File: src/rtl/seq_detect_param.sv
// Parametrised serial sequence detector. One bit is shifted in per enabled clock,
// and flag pulses for one cycle whenever the last PAT_W valid bits equal PATTERN.
module seq_detect_param #(
  parameter int               PAT_W   = 5,
  parameter logic [PAT_W-1:0] PATTERN = 5'b10010,
  parameter bit               OVERLAP = 1'b1,
  parameter int               CNT_W   = 8
) (
  input  logic             clk,
  input  logic             rst,
  input  logic             en,
  input  logic             din,
  input  logic             cnt_clr,
  output logic             flag,
  output logic [CNT_W-1:0] match_cnt,
  output logic             cnt_sat
);

  localparam int               FILL_W = $clog2(PAT_W + 1);
  localparam logic [FILL_W-1:0] FULL  = FILL_W'(PAT_W);

  logic [PAT_W-1:0]  hist_q, hist_d;
  logic [FILL_W-1:0] fill_q, fill_d;
  logic [FILL_W-1:0] fill_inc;
  logic              flag_q, flag_d;
  logic [CNT_W-1:0]  cnt_q, cnt_d;
  logic              match;

  // NOTE: every variable gets a default at the top of always_comb so that no
  // path leaves it unassigned, which would otherwise infer a latch.
  always_comb begin
    hist_d   = hist_q;
    fill_d   = fill_q;
    fill_inc = (fill_q == FULL) ? FULL : fill_q + 1'b1;
    match    = 1'b0;
    cnt_d    = cnt_q;

    if (en) begin
      hist_d = {hist_q[PAT_W-2:0], din};
      fill_d = fill_inc;
      match  = (fill_inc == FULL) && (hist_d == PATTERN);
      // Non-overlapping mode demands a full set of fresh bits after each hit.
      if (match && !OVERLAP) fill_d = '0;
    end

    flag_d = match;

    if (cnt_clr)                     cnt_d = '0;
    else if (match && (cnt_q != '1)) cnt_d = cnt_q + 1'b1;
  end

  // NOTE: state registers use non-blocking assignments so every flop samples
  // the pre-edge values, independent of the order the statements appear in.
  always_ff @(posedge clk) begin
    if (rst) begin
      hist_q <= '0;
      fill_q <= '0;
      flag_q <= 1'b0;
      cnt_q  <= '0;
    end else begin
      hist_q <= hist_d;
      fill_q <= fill_d;
      flag_q <= flag_d;
      cnt_q  <= cnt_d;
    end
  end

  assign flag      = flag_q;
  assign match_cnt = cnt_q;
  assign cnt_sat   = &cnt_q;

endmodule

File: config.mk
export PLATFORM = asap7
export DESIGN_NAME = seq_detect_param
export DESIGN_NICKNAME = d
export VERILOG_FILES = /design/src/rtl/seq_detect_param.sv
export SDC_FILE = /design/constraint.sdc
export NUM_CORES = 1
export LEC_CHECK = 0
export BUFFER_PORTS_ARGS = -buffer_cell BUFx4_ASAP7_75t_R
export CAP_MARGIN = 20
export CORE_MARGIN = 1.5
export CORE_UTILIZATION = 40
export CORNER = BC
export CTS_BUF_LIST = BUFx16f_ASAP7_75t_R
export CTS_CLUSTER_SIZE = 8
export DETAILED_ROUTE_END_ITERATION = 6
export GPL_TIMING_DRIVEN = 0
export HOLD_SLACK_MARGIN = 10.0
export PLACE_DENSITY = 0.74
export SLEW_MARGIN = 20
export SYNTH_ARGS = -nofsm -noshare
export SYNTH_HDL_FRONTEND = slang
export SYNTH_SLANG_ARGS = --single-unit
File: constraint.sdc
# times in ps, capacitances in fF
create_clock -name clk -period 570 [get_ports clk]
set_clock_uncertainty 10 [all_clocks]
set_input_delay 28.5 -clock clk [delete_from_list [all_inputs] [get_ports clk]]
set_output_delay 28.5 -clock clk [all_outputs]
set_load 2 [all_outputs]
==> impl_metrics.py, run 1 <==
metrics = {
    "clock_tree": {
        "tritoncts": "built",
        "cts_buffers": 3,
        "clkSinkCount": 16,
        "path_clk_slew_ps": 8,
        "cts_max_level": 1,
        "clk_latency_ps": 28,
        "clock-root-buffer": "BUFx16f",
        "clk_path_buf_depth": 2,
        "cts_setup_buffers": 0,
    },
    "global_route": {
        "grtUsageTotal": 0.03409,
        "grt_max_degree": 10,
        "gr-total-overflow": 0,
        "grt_pass1_wl_um": 288,
        "grt_pass1_vias": 706,
    },
    "synth": {
        "yosys.area.top_type": "DFFHQNx1",
        "syn_nets": 85,
        "synthesis.area_um2": 10.66,
        "syn_area_per_cell_um2": 0.1332,
        "ys_seq_area_frac": 0.4378,
        "yosysUniqueCellTypes": 24,
        "synth_area_leaders": "DFFHQNx1, OA211x2, INVx1",
        "netlist_instances": 80,
        "ys_ff_latch": 16,
        "yosysWarnings": 1,
        "synth_top_area_share": 0.4378,
    },
    "setup_path": {
        "cp_max_fo": 5,
        "regToRegStartpoint": "match_cnt[1]",
        "path_cells": "OR4x2 > OR2x6 > OR4x1 > NAND2x1 > AND3x2",
        "required_ps": 578,
        "critPathBufInv": 0,
        "cp-end-kind": "register",
        "timing.rr.end": "match_cnt[6]",
        "critPathKind": "reg -> reg",
        "cp_num_cells": 5,
        "crit_family": "simple AND/OR/NAND/NOR gates",
        "r2r_setup_slack_ps": 376,
        "start_kind": "register",
        "cp_slowest_stage_delay_ps": 45,
        "reg2reg_depth": 5,
        "arrival_ps": 202,
        "slowest_stage": "DFFHQNx1",
    },
    "finish": {
        "antenna_cells": 0,
        "syn_to_final_growth_pct": 32.56,
        "nets": 104,
        "final-seq-area_um2": 4.666,
        "layout-drive-gt1-share": 0.3878,
        "multi_input_area_um2": 5.103,
        "finalNonFillerCells": 134,
        "layout_common_cells": "DFFHQNx1, INVx1, BUFx4",
        "fillers": 143,
        "mostFrequentLayoutCell": "DFFHQNx1",
    },
    "sta": {
        "tns_ps": 0,
        "fmax_ghz": 5.149,
        "maxSlewHeadroom": 0.8762,
        "rsz0062_at_grt": "false",
        "setup_viol": 0,
        "finalMaxSlewViolations": 0,
        "min_period_ps": 194.2,
        "hold_viol": 0,
        "hold_ws_ps": 12.69,
        "tightest_slew_ps": 39.61,
        "post-route-period-util": 0.3408,
    },
    "hold_path": {
        "hold_class": "in -> reg",
        "min_to": "hist_q[1]",
        "hold_depth": 2,
        "min_from": "en",
    },
    "route": {
        "wl_m4_um": 12,
        "drt_iter0_markers": 15,
        "ant_nets": 0,
        "wl_m3_um": 74,
        "firstDrtPassIters": 2,
        "drcViolationCount": 0,
        "detail_route.wl_per_cell_um": 1.276,
        "wl_um": 171,
        "wl_m2_um": 75,
        "drt-vias-per-instance": 5.164,
        "vias": 692,
    },
    "die": {
        "die_area_um2": 66.60,
        "start_util": 0.4275,
        "dieHeight_um": 8.161,
        "die_w_um": 8.161,
        "coreArea_um2": 24.93,
        "std_cell_rows": 18,
        "ioPinCount": 15,
    },
    "pwr": {
        "p_sw_frac": 0.1883,
        "power_uw": 118.0,
        "seq_power_share": 0.381,
        "p_clk_frac": 0.568,
        "switchingPower_uw": 22.22,
        "max-vdd-ir-drop_uv": 3807,
        "pwr-share-comb": 0.050,
        "internal_power_uw": 95.76,
        "powerDensity_mw_per_mm2": 8351,
        "leakagePower_uw": 0.009022,
    },
    "placed_design": {
        "io_buffers": 13,
        "place.gp.congestion": 0.4844,
        "hpwl_um": 134.3,
        "dp.cells": 129,
    },
    "flow_run": {
        "cap_violations": 0,
    },
    "run_status": {
        "outcome": "finished, final reports clean",
    },
}
## through the flow
| step | worst slack (ps) | cell area, µm² | util |
|---|---|---|---|
| detailed placement | 373.6 | 13.03 | 0.5228 |
| global route | 371.5 | 14.13 | 0.5667 |
| CTS | 376.6 | 14.13 | 0.5667 |
| finish | 375.8 | 14.13 | 0.5667 |
| floorplan | 380.1 | 10.66 | - |
| global placement | 375.4 | 13.03 | 0.5228 |
## logic make-up (layout without fill, tap and decap cells)
group	count (synthesis)	in the layout	share of synthesized area
AO/OA/AOI/OAI	15	15	0.1642
XOR/XNOR	3	3	0.04788
AND/OR/NAND/NOR	29	29	0.2668
flip-flops	16	16	0.4378
buffers and inverters	17	35	0.08345
## registers in the layout (all words and copies together), names as in the netlist
name	flops
fill_q	3
hist_q	4
flag	1
match_cnt	8
## timing repair
item                                   in CTS  in global routing
endpoints found under the hold margin       2                  0
gates resized for setup                     0                  0
hold buffers                                1                  0
## area by class of cell
cell class / instances / share of cell area
Multi-Input combinational cell: 47 / 0.3612
Clock buffer: 3 / 0.06811
Timing Repair Buffer: 14 / 0.09907
Inverter: 15 / 0.04644
Buffer: 2 / 0.01651
Clock inverter: 1 / 0.004128
Sequential cell: 16 / 0.3302
Tap cell: 36 / 0.07430
## power by group through the flow
| stage | clock (µW) | combinational (µW) | sequential [µW] |
|---|---|---|---|
| 2_1_floorplan | 0 | 4.41 | 45.8 |
| 3_3_place_gp | 0 | 5.77 | 45.8 |
| 3_5_place_dp | 0 | 5.84 | 45.8 |
| 4_1_cts | 67.9 | 5.99 | 45.0 |
| 5_1_grt | 68.9 | 6.24 | 45.0 |
| 6_report | 67.0 | 5.96 | 45.0 |
## metal layers
| layer | track usage | vias up | share of wire |
|---|---|---|---|
| M7 | 0 | - | 0 |
| M3 | 0.06160 | 28 | 0.43 |
| M4 | 0.01525 | 12 | 0.070 |
| M2 | 0.07004 | 351 | 0.44 |
| M1 | - | 301 | - |
| M5 | 0.02170 | 0 | 0.053 |
| M6 | 0 | 0 | 0 |
## worst reg2reg max path: stages, from the launching register on
cell and delay (ps):
DFFHQNx1 45, OR4x2 43, OR2x6 24, OR4x1 31, NAND2x1 10, AND3x2 21
## cells in the mapped netlist
cell / count
AND3x2: 1
NOR2x1: 3
OR5x1: 2
NAND2x1: 5
BUFx6f: 1
OA211x2: 7
INVx1: 15
OA21x2: 2
OR3x1: 4
AOI211x1: 1
OR4x2: 1
AND3x1: 3
XNOR2x2: 1
OR4x1: 3
OR2x6: 1
OR2x2: 1
AO21x1: 1
BUFx3: 1
AND2x2: 3
NOR2x2: 1
OAI21x1: 4
DFFHQNx1: 16
AND4x1: 1
XNOR2x1: 2
## worst max-delay path by stage
stage                  from            to  slack, ps
2_1_floorplan  match_cnt[1]  match_cnt[6]        380
3_3_place_gp   match_cnt[1]  match_cnt[6]        375
3_5_place_dp   match_cnt[1]  match_cnt[6]        374
4_1_cts        match_cnt[1]  match_cnt[6]        377
5_1_grt        match_cnt[1]  match_cnt[6]        372
6_report       match_cnt[1]  match_cnt[6]        376
Note: power is estimated with default switching activity, not from simulation.
==> inputs of run 2 (changes only) <==
==> constraint.sdc (replaced) <==
# times in ps, capacitances in fF
create_clock -name clk -period 190 [get_ports clk]
set_clock_uncertainty 10 [all_clocks]
set_input_delay 9.5 -clock clk [delete_from_list [all_inputs] [get_ports clk]]
set_output_delay 9.5 -clock clk [all_outputs]
set_load 2 [all_outputs]
==> run 2 against run 1 <==
Effect of this change:
- clock power rose to 3.0 times the previous value
- critical path depth did not move
- combinational power rose to 3.5 times the previous value
- cell area rose by 6.2%
- flip-flop and latch count did not move
- global-route usage rose by 0.12 points
- routed wire length rose by 3.5%
- die area did not move
- maximum frequency rose by 5.3%
- total power rose to 3.0 times the previous value
- critical path type unchanged
==> impl_metrics.py, run 2 (same netlist as run 1, synthesis figures left out) <==
metrics = {
    "run_status": {
        "outcome": "finished, final reports clean",
    },
    "finish": {
        "nets": 115,
        "fillers": 145,
        "layout_common_cells": "DFFHQNx1, INVx1, BUFx4",
        "layout-drive-gt1-share": 0.4495,
        "antenna_cells": 0,
        "mostFrequentLayoutCell": "DFFHQNx1",
        "final_util": 0.6018,
        "largest_register_ffs": 8,
        "syn_to_final_growth_pct": 40.77,
    },
    "route": {
        "top_layer_used": "M5",
        "detail_route.wl_per_cell_um": 1.221,
        "drcViolationCount": 0,
        "drt-vias-per-instance": 5.241,
        "wl_m3_um": 78,
        "wl_m2_um": 79,
        "drt_iter0_markers": 7,
        "wl_m4_um": 11,
        "firstDrtPassIters": 3,
        "ant_nets": 0,
        "vias": 760,
        "wl_um": 177,
    },
    "pwr": {
        "power_uw": 357.0,
        "leakagePower_uw": 0.01007,
        "powerDensity_mw_per_mm2": 23800,
        "max-vdd-ir-drop_uv": 11520,
    },
    "setup_path": {
        "cp_slowest_stage_delay_ps": 40,
        "cp-end-kind": "register",
        "path_cells": "OR4x2 > OR2x6 > OR4x1 > NAND2x1 > AND3x2",
        "slowest_stage": "DFFHQNx1",
        "arrival_ps": 192,
        "critPathKind": "reg -> reg",
        "critPathBufInv": 0,
        "required_ps": 198,
        "crit_family": "simple AND/OR/NAND/NOR gates",
        "start_kind": "register",
        "cp_max_fo": 5,
    },
    "sta": {
        "finalMaxSlewViolations": 0,
        "setup_viol": 0,
        "hold_viol": 0,
        "setup_ws_ps": 5.468,
        "fmax_ghz": 5.419,
        "post-route-period-util": 0.9712,
        "rsz0062_at_grt": "false",
        "maxSlewHeadroom": 0.8767,
        "min_period_ps": 184.5,
        "tightest_slew_ps": 39.45,
    },
    "clock_tree": {
        "clock-root-buffer": "BUFx16f",
        "clkSinkCount": 16,
        "cts_buffers": 3,
        "clk_latency_ps": 28,
        "cts_resized": 0,
        "path_clk_slew_ps": 8,
        "tritoncts": "built",
        "cts_max_level": 1,
        "clk_path_buf_depth": 2,
    },
    "die": {
        "dieHeight_um": 8.161,
        "die_w_um": 8.161,
        "ioPinCount": 15,
        "coreArea_um2": 24.93,
        "start_util": 0.4275,
        "die_area_um2": 66.60,
        "std_cell_rows": 18,
    },
    "global_route": {
        "grtUsageTotal": 0.03525,
        "gr-total-overflow": 0,
        "grt_max_degree": 10,
        "grt_pass1_vias": 738,
        "grt_pass1_wl_um": 302,
    },
    "hold_path": {
        "hold_class": "in -> reg",
    },
    "placed_design": {
        "hpwl_um": 134.3,
        "post-place-ws_ps": -6.368,
        "io_buffers": 13,
        "place.gp.congestion": 0.4844,
    },
    "flow_run": {
        "cap_violations": 0,
    },
}
[run 2: cell types whose count changed in the layout (fill, tap and decap cells not counted), sizes merged]
cell and change:
BUF +11
[run 2: through the flow]
step / cell area [µm²] / setup TNS (ps) / instances / hold WS (ps)
floorplan: 10.66 / 0 / 80 / -4.692
global placement: 13.03 / -4.641 / 129 / 16.63
detailed placement: 13.03 / -6.368 / 129 / 16.98
CTS: 14.83 / 0 / 143 / 10.09
global route: 15.00 / 0 / 145 / 10.04
finish: 15.00 / 0 / 145 / 10.16
[run 2: layout make-up]
| type | instances | area [µm²] | area share |
|---|---|---|---|
| inverter | 15 | 0.6561 | 0.04373 |
| buffer | 2 | 0.2333 | 0.01555 |
| timing repair buffer | 25 | 2.274 | 0.1516 |
| multi-input combinational | 47 | 5.103 | 0.3401 |
| clock inverter | 1 | 0.05832 | 0.003887 |
| clock buffer | 3 | 0.9623 | 0.06414 |
| sequential | 16 | 4.666 | 0.3110 |
| tap | 36 | 1.050 | 0.06997 |
[run 2: timing repair]
item | in CTS | in global routing
endpoints found under the setup margin | 1 | 1
pin swaps | 1 | 1
hold buffers | 7 | 0
setup buffers | 3 | 2
endpoints found under the hold margin | 11 | 0
[run 2: worst min-delay path, delay by kind of cell]
| kind | cells | cell delay, ps |
|---|---|---|
| compound gates | 1 | 21 |
| buf+inv | 2 | 28 |
[run 2: path summary, 6_finish.rpt]
kind	start	endpoint	slack, ps	cells past startpoint
min	din	hist_q[0]	10	3
max reg2reg	match_cnt[2]	match_cnt[6]	5	5
max	match_cnt[2]	match_cnt[6]	5	5
min reg2reg	match_cnt[7]	match_cnt[7]	41	2
[run 2: metal layers]
| layer | global-route usage | vias to the layer above |
|---|---|---|
| M1 | - | 323 |
| M2 | 0.07543 | 395 |
| M3 | 0.06392 | 31 |
| M4 | 0.01342 | 11 |
| M5 | 0.02108 | 0 |
| M6 | 0 | 0 |
| M7 | 0 | - |
[run 2: report_power, final]
part	leakage, µW	switching, µW	internal, µW
combinational	0.00644	9.33	11.5
clock	0.00101	55.7	146
sequential	0.00262	2.56	132
total	0.0101	67.6	289
